### src/rtl/vmem_wr_queue_pkg.sv
// Shared configuration for the video-memory write queue.
// Holds the default sizing constants used by vmem_wr_queue and the
// memory-map constant for the video-memory region (0x2xxxxxxx), plus a
// helper that classifies a CPU address as a video-memory access.
package vmem_wr_queue_pkg;

  localparam int unsigned NCORES_DEF      = 2;
  localparam int unsigned VMEM_ADDRW_DEF  = 16;
  localparam int unsigned VMEM_WDATAW_DEF = 3;
  localparam int unsigned FIFO_DEPTH_DEF  = 4;

  // Video memory occupies the 0x2xxxxxxx window of the CPU address map.
  localparam logic [31:0] VMEM_BASE        = 32'h2000_0000;
  localparam logic [31:0] VMEM_REGION_MASK = 32'hF000_0000;

  function automatic logic is_vmem_addr(input logic [31:0] cpu_addr);
    return (cpu_addr & VMEM_REGION_MASK) == VMEM_BASE;
  endfunction

endpackage

### src/rtl/wrq_fifo.sv
// Synchronous per-core write FIFO.
// Ports:
//   clk, rst     clock (rising edge), asynchronous active-high reset
//   push, din    enqueue request and entry; ignored while full
//   pop          dequeue request; ignored while empty
//   dout         head entry (combinational read of the head slot)
//   full, empty  status derived from count
//   count        occupancy, 0..DEPTH
// DEPTH must be a power of two (pointers wrap by natural overflow).
// Storage is not reset; only pointers and count are.
module wrq_fifo #(
  parameter int unsigned DEPTH = 4,
  parameter int unsigned WIDTH = 8
) (
  input  logic                   clk,
  input  logic                   rst,
  input  logic                   push,
  input  logic                   pop,
  input  logic [WIDTH-1:0]       din,
  output logic [WIDTH-1:0]       dout,
  output logic                   full,
  output logic                   empty,
  output logic [$clog2(DEPTH):0] count
);

  localparam int unsigned PW = $clog2(DEPTH);
  localparam int unsigned CW = PW + 1;

  logic [WIDTH-1:0] mem [DEPTH];
  logic [PW-1:0]    wr_ptr;
  logic [PW-1:0]    rd_ptr;
  logic             do_push;
  logic             do_pop;

  // Full is judged on the count at the start of the cycle, so a pop in
  // the same cycle never lets a push into a full FIFO.
  assign full    = (count == CW'(DEPTH));
  assign empty   = (count == '0);
  assign do_push = push & ~full;
  assign do_pop  = pop & ~empty;
  assign dout    = mem[rd_ptr];

  always_ff @(posedge clk or posedge rst) begin
    if (rst) begin
      wr_ptr <= '0;
      rd_ptr <= '0;
      count  <= '0;
    end else begin
      if (do_push) wr_ptr <= wr_ptr + 1'b1;
      if (do_pop)  rd_ptr <= rd_ptr + 1'b1;
      case ({do_push, do_pop})
        2'b10:   count <= count + 1'b1;
        2'b01:   count <= count - 1'b1;
        default: ;
      endcase
    end
  end

  always_ff @(posedge clk) begin
    if (do_push) mem[wr_ptr] <= din;
  end

endmodule

### src/rtl/vmem_wr_queue.sv
// Merges pixel writes from NCORES CPU cores into the single write port of
// the video RAM. Each core has a private wrq_fifo; one non-empty FIFO is
// popped per cycle and its head is registered onto the vmem_* outputs.
// Ports:
//   clk_i, rst_i     clock (rising edge), asynchronous active-high reset
//   we_packed_i      per-core write request
//   addr_packed_i    per-core address, core i at [VMEM_ADDRW*(i+1)-1 : VMEM_ADDRW*i]
//   wdata_packed_i   per-core pixel data, same slicing
//   stall_packed_o   per-core stall (request present while that FIFO is full)
//   vmem_we_o        registered write enable to the video RAM
//   vmem_addr_o      registered write address (holds when no write)
//   vmem_wdata_o     registered write data (holds when no write)
//   idle_o           all FIFOs empty and no write on the output registers
// Build option: define VMEM_WRQ_FIXED_PRIO_EN for fixed priority (lowest
// index wins, no round-robin pointer); default is round-robin.
`ifndef NCORES
`define NCORES NCORES_DEF
`endif
`ifndef VMEM_ADDRW
`define VMEM_ADDRW VMEM_ADDRW_DEF
`endif

module vmem_wr_queue
  import vmem_wr_queue_pkg::*;
#(
  parameter int unsigned NCORES      = `NCORES,
  parameter int unsigned VMEM_ADDRW  = `VMEM_ADDRW,
  parameter int unsigned VMEM_WDATAW = VMEM_WDATAW_DEF,
  parameter int unsigned FIFO_DEPTH  = FIFO_DEPTH_DEF
) (
  input  logic                          clk_i,
  input  logic                          rst_i,
  input  logic [NCORES-1:0]             we_packed_i,
  input  logic [VMEM_ADDRW*NCORES-1:0]  addr_packed_i,
  input  logic [VMEM_WDATAW*NCORES-1:0] wdata_packed_i,
  output logic [NCORES-1:0]             stall_packed_o,
  output logic                          vmem_we_o,
  output logic [VMEM_ADDRW-1:0]         vmem_addr_o,
  output logic [VMEM_WDATAW-1:0]        vmem_wdata_o,
  output logic                          idle_o
);

  localparam int unsigned IDXW = (NCORES > 1) ? $clog2(NCORES) : 1;
  localparam int unsigned CNTW = $clog2(FIFO_DEPTH) + 1;
  localparam int unsigned EW   = VMEM_ADDRW + VMEM_WDATAW;

  logic [NCORES-1:0] full;
  logic [NCORES-1:0] empty;
  logic [NCORES-1:0] pop;
  logic [NCORES-1:0] cnt_zero;
  logic [EW-1:0]     head [NCORES];
  logic              grant_valid;
  logic [IDXW-1:0]   grant_idx;
  logic [IDXW-1:0]   cand;

  for (genvar i = 0; i < NCORES; i++) begin : g_fifo
    logic [CNTW-1:0] count;

    wrq_fifo #(
      .DEPTH (FIFO_DEPTH),
      .WIDTH (EW)
    ) u_fifo (
      .clk   (clk_i),
      .rst   (rst_i),
      .push  (we_packed_i[i]),
      .pop   (pop[i]),
      .din   ({addr_packed_i[VMEM_ADDRW*i +: VMEM_ADDRW],
               wdata_packed_i[VMEM_WDATAW*i +: VMEM_WDATAW]}),
      .dout  (head[i]),
      .full  (full[i]),
      .empty (empty[i]),
      .count (count)
    );

    assign cnt_zero[i] = (count == '0);
    assign pop[i]      = grant_valid && (grant_idx == IDXW'(i));
  end

  assign stall_packed_o = we_packed_i & full;
  assign idle_o         = (&cnt_zero) & ~vmem_we_o;

`ifdef VMEM_WRQ_FIXED_PRIO_EN
  always_comb begin
    grant_valid = 1'b0;
    grant_idx   = '0;
    cand        = '0;
    for (int unsigned k = 0; k < NCORES; k++) begin
      cand = IDXW'(k);
      if (!grant_valid && !empty[cand]) begin
        grant_valid = 1'b1;
        grant_idx   = cand;
      end
    end
  end
`else
  logic [IDXW-1:0] rr_ptr;

  // Scan cores starting at rr_ptr; first non-empty one wins.
  always_comb begin
    grant_valid = 1'b0;
    grant_idx   = '0;
    cand        = '0;
    for (int unsigned k = 0; k < NCORES; k++) begin
      cand = IDXW'((32'(rr_ptr) + k) % NCORES);
      if (!grant_valid && !empty[cand]) begin
        grant_valid = 1'b1;
        grant_idx   = cand;
      end
    end
  end

  always_ff @(posedge clk_i or posedge rst_i) begin
    if (rst_i) begin
      rr_ptr <= '0;
    end else if (grant_valid) begin
      rr_ptr <= (32'(grant_idx) == NCORES - 1) ? '0 : grant_idx + 1'b1;
    end
  end
`endif

  always_ff @(posedge clk_i or posedge rst_i) begin
    if (rst_i) begin
      vmem_we_o    <= 1'b0;
      vmem_addr_o  <= '0;
      vmem_wdata_o <= '0;
    end else begin
      vmem_we_o <= grant_valid;
      if (grant_valid) {vmem_addr_o, vmem_wdata_o} <= head[grant_idx];
    end
  end

endmodule

### config.mk
export PLATFORM = asap7
export DESIGN_NAME = vmem_wr_queue
export DESIGN_NICKNAME = d
export VERILOG_FILES = /design/src/rtl/vmem_wr_queue_pkg.sv /design/src/rtl/wrq_fifo.sv /design/src/rtl/vmem_wr_queue.sv
export SDC_FILE = /design/constraint.sdc
export NUM_CORES = 1
export LEC_CHECK = 0
export BUFFER_PORTS_ARGS = -buffer_cell BUFx4_ASAP7_75t_R
export CAP_MARGIN = 20
export CORE_UTILIZATION = 52
export CORNER = TC
export CTS_BUF_LIST = BUFx16f_ASAP7_75t_R
export CTS_CLUSTER_SIZE = 28
export DETAILED_ROUTE_END_ITERATION = 16
export HOLD_SLACK_MARGIN = 10.0
export PLACE_DENSITY = 0.72
export SYNTH_ARGS = -nofsm -noshare
export SYNTH_HDL_FRONTEND = slang
export SYNTH_HIERARCHICAL = 1
export SYNTH_MINIMUM_KEEP_SIZE = 0
export SYNTH_SLANG_ARGS = --single-unit
### constraint.sdc
# times in ps, capacitances in fF
create_clock -name clk_i -period 420 [get_ports clk_i]
set_input_delay 84 -clock clk_i [delete_from_list [all_inputs] [get_ports clk_i]]
set_output_delay 84 -clock clk_i [all_outputs]
set_load 2 [all_outputs]
==> impl_results.md, run 1 <==
- Status: finished clean
- CTS tree: built
- Sum Neg Setup Slack: 0 ps
- Min Hold Slack: 42.2 ps
- RSZ-0062 raised after global routing: false
- Setup CP Type: reg2out
- Mapped Avg Cell Area: roughly 0.13 um2
- Synth cell types: 29
- Final period utilization: 0.928
- Post-DRT Antenna Nets: 0
- Total die area: 316 um2
- Tightest Pin Transition: 214 ps
- CP Launch Point: g_fifo[1].u_fifo/count[2]$_DFFE_PP0P_
- Slew Viols, Final: 0
- Worst path required time: 336 ps
- Switch Pwr: 1110 uW
- Leakage: 0.111 uW
- Total power: 3300 uW
- Skew final: approximately 10 ps
- Number of buffers and inverters on the critical path: 3
- Clock transition at the registers of the reported paths: 14 ps
- Fin crit period: around 390 ps
- Seq pwr share: 0.366
- Wire per inst: 1.88 um
- Htree depth: 4
- Ys Warns: 34
- Fin nets: 1,081
- M4 wire length: 173 um
- Worst setup path endpoint: idle_o
- GRT Total Usage: 0.0849
- First-pass GRT wire length: between 3000 and 4000 um
- Share of power burned in the clock network: 0.170
- Internal power: 2190 uW
- Total wire length: 2200 um
- Clk Latency, worst-skew pair: between 60 and 70 ps
- Maximum vdd drop: 7.87 mV
- Crit-path slowest cell: DFFASRHQNx1
- Largest stage delay, worst path: 96 ps
- CP arrival: 306 ps
- Commonest non-fill, non-tap cells in the layout: DFFHQNx1, AO21x1, NOR2x1
- Vias per cell: 7.05
- DR pass1 iterations: 4
- Std-Cell Rows: slightly below 60
- Die height: 17.8 um
- WL M2: 938 um
- Fmax: ~2600 MHz
- Reg-to-reg endpoint: g_fifo[1].u_fifo/count[2]$_DFFE_PP0P_
- Die W: 17.8 um
- CTS Buf Count: 17
- Top post-synthesis cells by area: DFFHQNx1, DFFASRHQNx1, AO21x1
- Maximum number of pins on one net before global-route repair: 59
- Final WS setup: 30.2 ps
- Cell Chain, Critical Path: INVx1, OR4x1, OR4x1, INVx1, BUFx4
- M3 wire length: 1050 um
- Post-CTS Setup Bufs: 0
- Commonest non-fill, non-tap cell in the layout: DFFHQNx1
- Initial core utilization: 0.526
- CP delay by family, top: flip-flops
- Grt ovf: 0
- Ant diodes: 0
- Slew HR: 0.333
- Critical path capture point type: output port
- CP Depth: 5
- Leading area contributor after synthesis: DFFHQNx1
- Reg-to-reg startpoint: g_fifo[1].u_fifo/count[2]$_DFFE_PP0P_
- Number of port buffers: 64
- Sw frac: 0.337
- CTS root buffer: BUFx16f
- Number of synthesized register bits: 187
- IO Count: 65
- Drt initial violations: 151
- Sequential share of the synthesized area: 0.445
- Combinational share of power: 0.464
- Share of layout cells above drive strength 1: 0.290
- Hold_buf cts: 0
- RePlAce Congestion: 0.525
- Cell Pwr Density: about 23,000 mW/mm2
- PostCTS Resize Cnt: 0
- Place WS: 87.2 ps
- Endpoints failing setup: 0
- FF-to-FF path depth: 6
- DRC: 0
- Cell area after layout: 141 um2
- Via count: 8,236
- Area Growth Syn to Fin: 9.18%
- CTS Sinks: 187
- Max_cap viols: 0
- Worst min-delay path category: in2async
- Synth top area share: 0.343
- Post-Place Cell Area: between 100 and 150 um2
- Synthesized instance count: 985
- Vias in the first global route: 7,587
- Synth Cell Area: 129 um2
- Core region area: around 250 um2
- R2R Setup Slk: between 80 and 90 ps
- CP max FO: 11
- Final Hold Violating Endpoints: 0
- HPWL Detailed: 1420 um
- Worst Setup Start Kind: flop
- Max Root-Sink Buffers: 2
[stage by stage]
step / std cells / util
after floorplan: 1017 / -
after detailed placement: 1136 / 0.544
final: 1168 / 0.574
after global routing: 1168 / 0.574
after global placement: 1136 / 0.544
after CTS: 1168 / 0.574
[power groups by stage]
stage / registers [uW] / logic [uW] / clock network [uW]
after CTS: 1210 / 1530 / 566
final: 1210 / 1530 / 561
after detailed placement: 1220 / 1530 / 0
after global placement: 1220 / 1510 / 0
after global routing: 1220 / 1610 / 579
after floorplan: 1190 / 1460 / 0
[cell type report]
type                            count  area, um2
Tie cell                           35       1.53
Clock inverter                     12      0.977
Multi-Input combinational cell    604       58.4
Tap cell                          116       3.38
Clock buffer                       20       6.42
Inverter                          118       5.19
Sequential cell                   187       57.6
Fill cell                        1339        105
Timing Repair Buffer               76       7.70
[registers in the layout, indices dropped and copies added, names as in the netlist]
name and count:
g_fifo.u_fifo/mem 152, rr_ptr 1, g_fifo.u_fifo/count 6, vmem_we_o 1, vmem_wdata_o 3, vmem_addr_o 16
g_fifo.u_fifo/rd_ptr 4, g_fifo.u_fifo/wr_ptr 4
[how the worst min path moves through the flow]
stage                                                  endpoint          startpoint  slack (ps)
final                     g_fifo[1].u_fifo/count[0]$_DFFE_PP0P_               rst_i          42
after floorplan                              rr_ptr$_DFFE_PP0P_  rr_ptr$_DFFE_PP0P_          60
after global placement                       rr_ptr$_DFFE_PP0P_  rr_ptr$_DFFE_PP0P_          64
after detailed placement                     rr_ptr$_DFFE_PP0P_  rr_ptr$_DFFE_PP0P_          64
after CTS                 g_fifo[1].u_fifo/count[0]$_DFFE_PP0P_               rst_i          39
after global routing      g_fifo[1].u_fifo/count[0]$_DFFE_PP0P_               rst_i          41
[worst register-to-register path, stage by stage, from the launching register on]
cell,delay (ps)
DFFASRHQNx1,96
AND3x1,49
INVx2,33
AND2x2,43
OR3x1,41
OR3x1,31
OA211x2,37
[cells by family after synthesis]
group           count (synthesis)  share of synthesized area
other cells                     3                    0.00101
flops                         187                      0.445
compound gates                311                      0.245
buf+inv                       191                      0.102
simple gates                  283                      0.194
xor+xnor                       10                     0.0124
[routing by layer]
| layer | track usage | up-vias | part of all wire |
|---|---|---|---|
| M6 | 0 | 0 | 0 |
| M4 | 0.0223 | 41 | 0.079 |
| M2 | 0.211 | 4506 | 0.43 |
| M5 | 0.0183 | 0 | 0.016 |
| M3 | 0.165 | 376 | 0.48 |
| M1 | - | 3313 | - |
| M7 | 0 | - | 0 |
[Yosys cell counts (all sizes together)]
| library cell | count |
|---|---|
| OA211 | 49 |
| XNOR2 | 6 |
| AO222 | 19 |
| OAI21 | 5 |
| OR4 | 2 |
| AND2 | 25 |
| BUF | 73 |
| OR3 | 7 |
| DFFASRHQN | 35 |
| AO21 | 194 |
| DFFHQN | 152 |
| NAND2 | 84 |
| XOR2 | 4 |
| NOR2 | 123 |
| INV | 118 |
| TIEHI | 3 |
| AOI21 | 1 |
| OR2 | 2 |
| OA21 | 43 |
| AND3 | 40 |
Note: power is estimated with default switching activity, not from simulation.
==> run 2: changes to the inputs <==
Settings changed: ABC_AREA set to 1.
==> run 2 against run 1 <==
  * Worst setup slack gained 37 ps
  * Synthesized cell count grew 13%
  * First-iteration DRC count shrank 26%
  * Critical path type is now reg2reg
  * Global-route usage grew 0.38 points
  * Clock-buffer cell count shrank 2
  * Sequential power shrank 4%
  * Die area grew 6.9%
  * Maximum frequency grew 10%
  * Flip-flop and latch count is the same
==> impl_results.md, run 2 <==
- Status: finished clean
- Cell Pwr Density: 21,800 mW/mm2 (-6.7%)
- Number of synthesized register bits: 187 (unchanged)
- Wire per inst: 1.81 um (-4.0%)
- Clk Latency, worst-skew pair: 66 ps (+2 ps)
- Share of power burned in the clock network: 0.169 (about the same)
- Internal power: 2000 uW (-8.4%)
- Cell area after layout: 155 um2 (+9.5%)
- Final Hold Violating Endpoints: 0 (unchanged)
- Slew Viols, Final: 0 (unchanged)
- Fin nets: 1,231 (+14%)
- CTS tree: built
- Total wire length: 2390 um (+8.6%)
- Critical path capture point type: flop
- IO Count: 65 (unchanged)
- Post-Place Cell Area: 146 um2 (+9.0%)
- Max_cap viols: 0 (unchanged)
- Worst min-delay path category: in2async
- Largest stage delay, worst path: 102 ps (+6 ps)
- Largest register FFs: 152 (unchanged)
- CP delay by family, top: simple AND/OR/NAND/NOR gates
- Ys Warns: 34 (unchanged)
- Share of layout cells above drive strength 1: 0.136 (-0.154)
- Total die area: 337 um2 (+6.9%)
- Seq pwr share: 0.343 (-0.023)
- Leakage: 0.117 uW (+5.8%)
- Ys flop type: DFFHQNx1
- Skew final: 13.1 ps (+3.24 ps)
- Combinational share of power: 0.488 (+0.024)
- Core region area: 264 um2 (+7.4%)
- Crit-path slowest cell: OR3x1
- Synth cell types: 28 (-3.4%)
- Fillers: 1,432 (+6.9%)
- Vias in the first global route: 8,016 (+5.7%)
- Post-DRT Antenna Nets: 0 (unchanged)
- Std-Cell Rows: 60 (+3.4%)
- Commonest non-fill, non-tap cells in the layout: INVx1, NAND2x1, AO21x1
- CTS root buffer: BUFx16f
- RSZ-0062 raised after global routing: false
- Hold_buf cts: 0 (unchanged)
- Endpoints failing setup: 0 (unchanged)
- Grt ovf: 0 (unchanged)
- Leading area contributor after synthesis: DFFHQNx1
- Post-synth ARST share: 0.187 (unchanged)
- Fmax: 2830 MHz (+10%)
- Top-count cell post-synth: INVx1
- M4 wire length: 190 um (+9.8%)
- DR pass1 iterations: 3 (-1)
- CTS Buf Count: 17 (unchanged)
- M3 wire length: 1140 um (+8.6%)
- Ant diodes: 0 (unchanged)
- Clock transition at the registers of the reported paths: 15 ps (about the same)
- Tightest Pin Transition: 193 ps (-20.1 ps)
- Number of port buffers: 64 (unchanged)
- DRC: 0 (unchanged)
- Worst path required time: 470 ps (+134 ps)
- WL M2: 1010 um (+7.7%)
- Most frequent CP cell: OAI21x1
- Reg with most FFs: g_fifo.u_fifo/mem
- Final core utilization: 0.585 (+0.0117)
- RePlAce Congestion: 0.530 (+0.86%)
- Slew HR: 0.396 (+0.0629)
- Sequential share of the synthesized area: 0.413 (-0.0321)
- Commonest non-fill, non-tap cell in the layout: INVx1
- Die height: 18.4 um (+3.4%)
- Worst Setup Start Kind: flop
- CP max FO: 18 (+7)
- Vias per cell: 6.55 (-7.1%)
- Cell Chain, Critical Path: NAND2x2, OAI21x1, OR3x1, BUFx6f, NAND2x1, OAI21x1
- Via count: 8,664 (+5.2%)
- GRT Total Usage: 0.0888 (+0.00385)
- Synth top area share: 0.318 (-0.0247)
- Initial core utilization: 0.528 (+0.00200)
- First-pass GRT wire length: 3920 um (+10%)
- Synthesized instance count: 1,116 (+13%)
- Largest registers: g_fifo.u_fifo/mem x152, vmem_addr_o x16, g_fifo.u_fifo/count x6
- Final period utilization: 0.840 (-0.0881)
- Switch Pwr: 1370 uW (+23%)
- Sum Neg Setup Slack: 0 ps (unchanged)
- CP arrival: 403 ps (+97 ps)
- Synth Cell Area: 139 um2 (+7.8%)
- HPWL Detailed: 1620 um (+14%)
- Top cells by count, synth: INVx1, NAND2x1, AO21x1, OAI21x1, DFFHQNx1
- Mapped Avg Cell Area: 0.125 um2 (-4.9%)
- PostCTS Resize Cnt: 0 (unchanged)
- Setup CP Type: reg2reg
- Max Root-Sink Buffers: 2 (unchanged)
- Die W: 18.4 um (+3.4%)
- Top post-synthesis cells by area: DFFHQNx1, OAI21x1, NAND2x1
- Htree depth: 4 (unchanged)
- Fin crit period: 353 ps (-37.0 ps)
- Number of buffers and inverters on the critical path: 1 (-2)
- Drt initial violations: 112 (-26%)
- Area Growth Syn to Fin: 11.0%
- Sw frac: 0.406 (+0.0687)
- Post-CTS Setup Bufs: 0 (unchanged)
- Maximum number of pins on one net before global-route repair: 40 (-32%)
- CTS Sinks: 187 (unchanged)
- Maximum vdd drop: 12.1 mV (+53%)
[run 2: changes by cell type after synthesis, moves of 40 or more]
cell / before / now
OA211x2: 49 / 0
NOR2x1: 123 / 35
OA21x2: 43 / 1
INVx1: 116 / 211
OAI21x1: 5 / 159
AO21x2: 43 / 0
AND3x1: 40 / 0
NAND2x1: 80 / 196
[run 2: worst reg2reg max path: stages, from the launching register on]
cell,delay [ps]
DFFASRHQNx1,84
NAND2x2,34
OAI21x1,33
OR3x1,104
BUFx6f,60
NAND2x1,18
OAI21x1,12
[run 2: power by group through the flow]
stage                     Sequential, uW  Clock, uW  Combinational [uW]
after floorplan                     1150          0                1520
after global placement              1170          0                1640
after CTS                           1160        576                1660
after detailed placement            1170          0                1650
final                               1160        570                1640
after global routing                1170        592                1740
[run 2: layer usage]
| metal | track usage | up-vias | part of all wire |
|---|---|---|---|
| M6 | 0 | 0 | 0 |
| M3 | 0.174 | 392 | 0.48 |
| M5 | 0.0179 | 0 | 0.019 |
| M7 | 0 | - | 0 |
| M2 | 0.222 | 4655 | 0.42 |
| M1 | - | 3571 | - |
| M4 | 0.0209 | 46 | 0.079 |
[run 2: path summary, 6_finish.rpt]
path	startpoint	end	slack [ps]	cells past startpoint
hold reg to reg	g_fifo[0].u_fifo/wr_ptr[1]$_DFFE_PP0P_	g_fifo[0].u_fifo/wr_ptr[1]$_DFFE_PP0P_	61	1
hold / removal	rst_i	g_fifo[1].u_fifo/wr_ptr[0]$_DFFE_PP0P_	39	2
min in group clk_i	addr_packed_i[23]	g_fifo[1].u_fifo/mem[0][10]$_DFFE_PP_	59	3
setup / recovery	g_fifo[0].u_fifo/count[0]$_DFFE_PP0P_	g_fifo[0].u_fifo/mem[2][13]$_DFFE_PP_	67	6
setup reg to reg	g_fifo[0].u_fifo/count[0]$_DFFE_PP0P_	g_fifo[0].u_fifo/mem[2][13]$_DFFE_PP_	67	6
max in group asynchronous	rst_i	vmem_addr_o[3]$_DFFE_PP0P_	300	2
[run 2: kinds of logic after synthesis]
family | Yosys count | share of synthesized area
flops | 187 | 0.413
buf+inv | 276 | 0.119
compound gates | 363 | 0.268
simple gates | 277 | 0.187
xor+xnor | 10 | 0.0115
other cells | 3 | 0.000942
[run 2: layout make-up]
cell class	count	area (um2)	share of cell area
Inverter	214	9.42	0.0609
Multi-Input combinational cell	650	65.0	0.421
Tie cell	35	1.53	0.00990
Tap cell	120	3.50	0.0226
Clock buffer	18	5.77	0.0373
Sequential cell	187	57.6	0.372
Timing Repair Buffer	84	8.75	0.0566
Clock inverter	14	3.06	0.0198
[run 2: per-stage QoR]
step / total power, uW / hold slack, ps / cells / worst slack [ps]
2_1_floorplan: 2670 / 58.3 / 1148 / 101
3_3_place_gp: 2810 / 60.7 / 1290 / 80.6
3_5_place_dp: 2830 / 61.6 / 1290 / 73.0
4_1_cts: 3390 / 42.1 / 1322 / 71.0
5_1_grt: 3510 / 38.2 / 1322 / 55.8
6_report: 3370 / 38.5 / 1322 / 67.2
==> run 3: changes to the inputs <==
Settings changed: ABC_AREA 1 to 0, PLACE_DENSITY 0.72 to 0.75.
Clock period 420 ps to 300 ps, I/O delays scaled along.
==> run 3 against run 2 <==
  * The run now ends with setup timing unresolved
  * Clock skew shrank 3.0 ps
  * Flip-flop and latch count unchanged
  * Non-clock buffer count rose by 26
  * Worst setup slack lost 68 ps
  * Sequential power rose by 43%
  * Clock-buffer cell count grew 2
  * Largest power group unchanged
  * Highest routed layer unchanged
==> impl_results.md, run 3 (synthesis results as in run 1) <==
- Status: complete, but fails checks
- Failing checks: setup timing
- GRT Total Usage: 0.0860 (-0.00277)
- Cell Pwr Density: 32,500 mW/mm2 (+49%)
- CTS root buffer: BUFx16f
- HPWL Detailed: 1520 um (-6.1%)
- Maximum vdd drop: 11.5 mV (-4.8%)
- CTS tree: built
- Die height: 17.8 um (-3.3%)
- Critical path capture point type: output port
- Share of layout cells above drive strength 1: 0.312 (+0.177)
- Skew final: 10.1 ps (-2.96 ps)
- Commonest non-fill, non-tap cells in the layout: DFFHQNx1, AO21x1, NOR2x1
- Final WS setup: -1.30 ps (-68.5 ps)
- Final Hold Violating Endpoints: 0 (unchanged)
- Leakage: 0.117 uW (-0.23%)
- Final Instance Count excl. Fillers: 1,202 (-9.1%)
- Maximum number of pins on one net before global-route repair: 79 (+98%)
- M3 wire length: 1090 um (-4.7%)
- Min Hold Slack: 19.7 ps (-18.9 ps)
- First-pass GRT wire length: 3590 um (-8.6%)
- DR pass1 iterations: 4 (+1)
- Placed cell count: 1,157 (-10%)
- Number of port buffers: 64 (unchanged)
- Crit-path slowest cell: DFFASRHQNx1
- Clock transition at the registers of the reported paths: 13 ps (about the same)
- CTS Buf Count: 17 (unchanged)
- Fin crit period: between 300 and 400 ps
- Vias in the first global route: 7,683 (-4.2%)
- RSZ-0062 raised after global routing: true
- Setup CP Type: reg2out
- Max_cap viols: 0 (unchanged)
- Endpoints failing setup: 1 (+1)
- Via count: 8,410 (-2.9%)
- Grt ovf: 0 (unchanged)
- Clk Latency, worst-skew pair: 63 ps (-3 ps)
- Std-Cell Rows: 58 (-3.3%)
- Core region area: 246 um2 (-6.9%)
- Slew HR: 0.409 (+0.0134)
- CP arrival: 241 ps (-162 ps)
- Total wire length: 2230 um (-6.6%)
- DRC: 0 (unchanged)
- Total die area: 316 um2 (-6.4%)
- FF-to-FF path depth: 8 (+2)
- Fmax: about 3300 MHz
- Final period utilization: 1.00
- Commonest non-fill, non-tap cell in the layout: DFFHQNx1
- Sum Neg Setup Slack: -1.30 ps (-1.30 ps)
- Drt initial violations: 206 (+84%)
- M4 wire length: 186 um (-2.1%)
- Largest registers: g_fifo.u_fifo/mem x152, vmem_addr_o x16, g_fifo.u_fifo/count x6
- Tightest Pin Transition: 189 ps (-4.28 ps)
- Worst Setup Start Kind: flop
- Wire per inst: 1.86 um (+2.7%)
- Initial core utilization: 0.526 (-0.00200)
- CP max FO: 3 (-15)
- RePlAce Congestion: 0.538 (+1.5%)
- Largest register FFs: 152 (unchanged)
- Htree depth: 4 (unchanged)
- Final core utilization: 0.588 (+0.00279)
- WL M2: 905 um (-10%)
- Worst path required time: 240 ps (-230 ps)
- Place WS: 23.2 ps (-49.9 ps)
- Ant diodes: 0 (unchanged)
- Worst min-delay path category: in2async
- Fillers: 1,276 (-11%)
- Area Growth Syn to Fin: 11.9%
- Max Root-Sink Buffers: 2 (unchanged)
- Die W: 17.8 um (-3.3%)
- Post-DRT Antenna Nets: 0 (unchanged)
- Hold_buf cts: 0 (unchanged)
- Fin nets: 1,115 (-9.4%)
- Cell Chain, Critical Path: INVx1, OR4x1, OR4x1, INVx1, BUFx4f
- CTS Sinks: 187 (unchanged)
- Slew Viols, Final: 0 (unchanged)
- Largest stage delay, worst path: 64 ps (-38 ps)
- IO Count: 65 (unchanged)
- Vias per cell: 7.00 (+6.8%)
- Reg with most FFs: g_fifo.u_fifo/mem
-- run 3: repair_timing --
| action | in CTS | in global routing |
|---|---|---|
| pin swaps | 3 | 4 |
| setup buffers | 7 | 6 |
| resized for setup | 1 | 2 |
| setup endpoints to repair | 3 | 3 |
-- run 3: path summary, 6_finish.rpt --
check                           slack (ps)                                    end                                  start
worst max-delay path                    -1                                 idle_o  g_fifo[1].u_fifo/count[1]$_DFFE_PP0P_
worst min-delay path                    20  g_fifo[1].u_fifo/count[1]$_DFFE_PP0P_                                  rst_i
worst max register to register           9  g_fifo[1].u_fifo/mem[3][10]$_DFFE_PP_  g_fifo[1].u_fifo/count[1]$_DFFE_PP0P_
max in group asynchronous              204            vmem_addr_o[11]$_DFFE_PP0P_                                  rst_i
worst min register to register          65   g_fifo[0].u_fifo/mem[1][3]$_DFFE_PP_   g_fifo[0].u_fifo/mem[1][3]$_DFFE_PP_
min in group clk_i                      29   g_fifo[1].u_fifo/mem[0][3]$_DFFE_PP_                      addr_packed_i[16]
-- run 3: report_power, final --
part | switching (uW) | internal (uW)
clock network | 304 | 467
registers | 233 | 1420
logic | 1030 | 1250
total | 1570 | 3140
-- run 3: worst max-delay path: cells and delay by family, from the launching register on --
kind / cells / cell delay [ps]
simple gates: 2 / 69
flops: 1 / 64
buf+inv: 3 / 45
-- run 3: per-layer routing --
layer,vias to the layer above,track usage,part of all wire
M6,0,0,0
M4,46,0.0202,0.083
M1,3381,-,-
M2,4581,0.209,0.41
M5,0,0.0221,0.022
M3,402,0.170,0.49
M7,-,0,0
-- run 3: cell type report --
| class | instances | area, um2 | share of cell area |
|---|---|---|---|
| clock buffers | 20 | 6.42 | 0.0443 |
| clock inverters | 12 | 0.802 | 0.00554 |
| inverters | 118 | 5.21 | 0.0360 |
| multi-input cells | 604 | 58.5 | 0.404 |
| flip-flops and latches | 187 | 57.6 | 0.398 |
| well taps | 116 | 3.38 | 0.0234 |
| tie cells | 35 | 1.53 | 0.0106 |
| repair buffers | 110 | 11.3 | 0.0784 |
-- run 3: through the flow --
step | cell area (um2) | total power (uW)
after floorplan | 131 | 3710
after global placement | 136 | 3890
after detailed placement | 136 | 3910
after CTS | 144 | 4700
after global routing | 145 | 4860
final | 145 | 4700
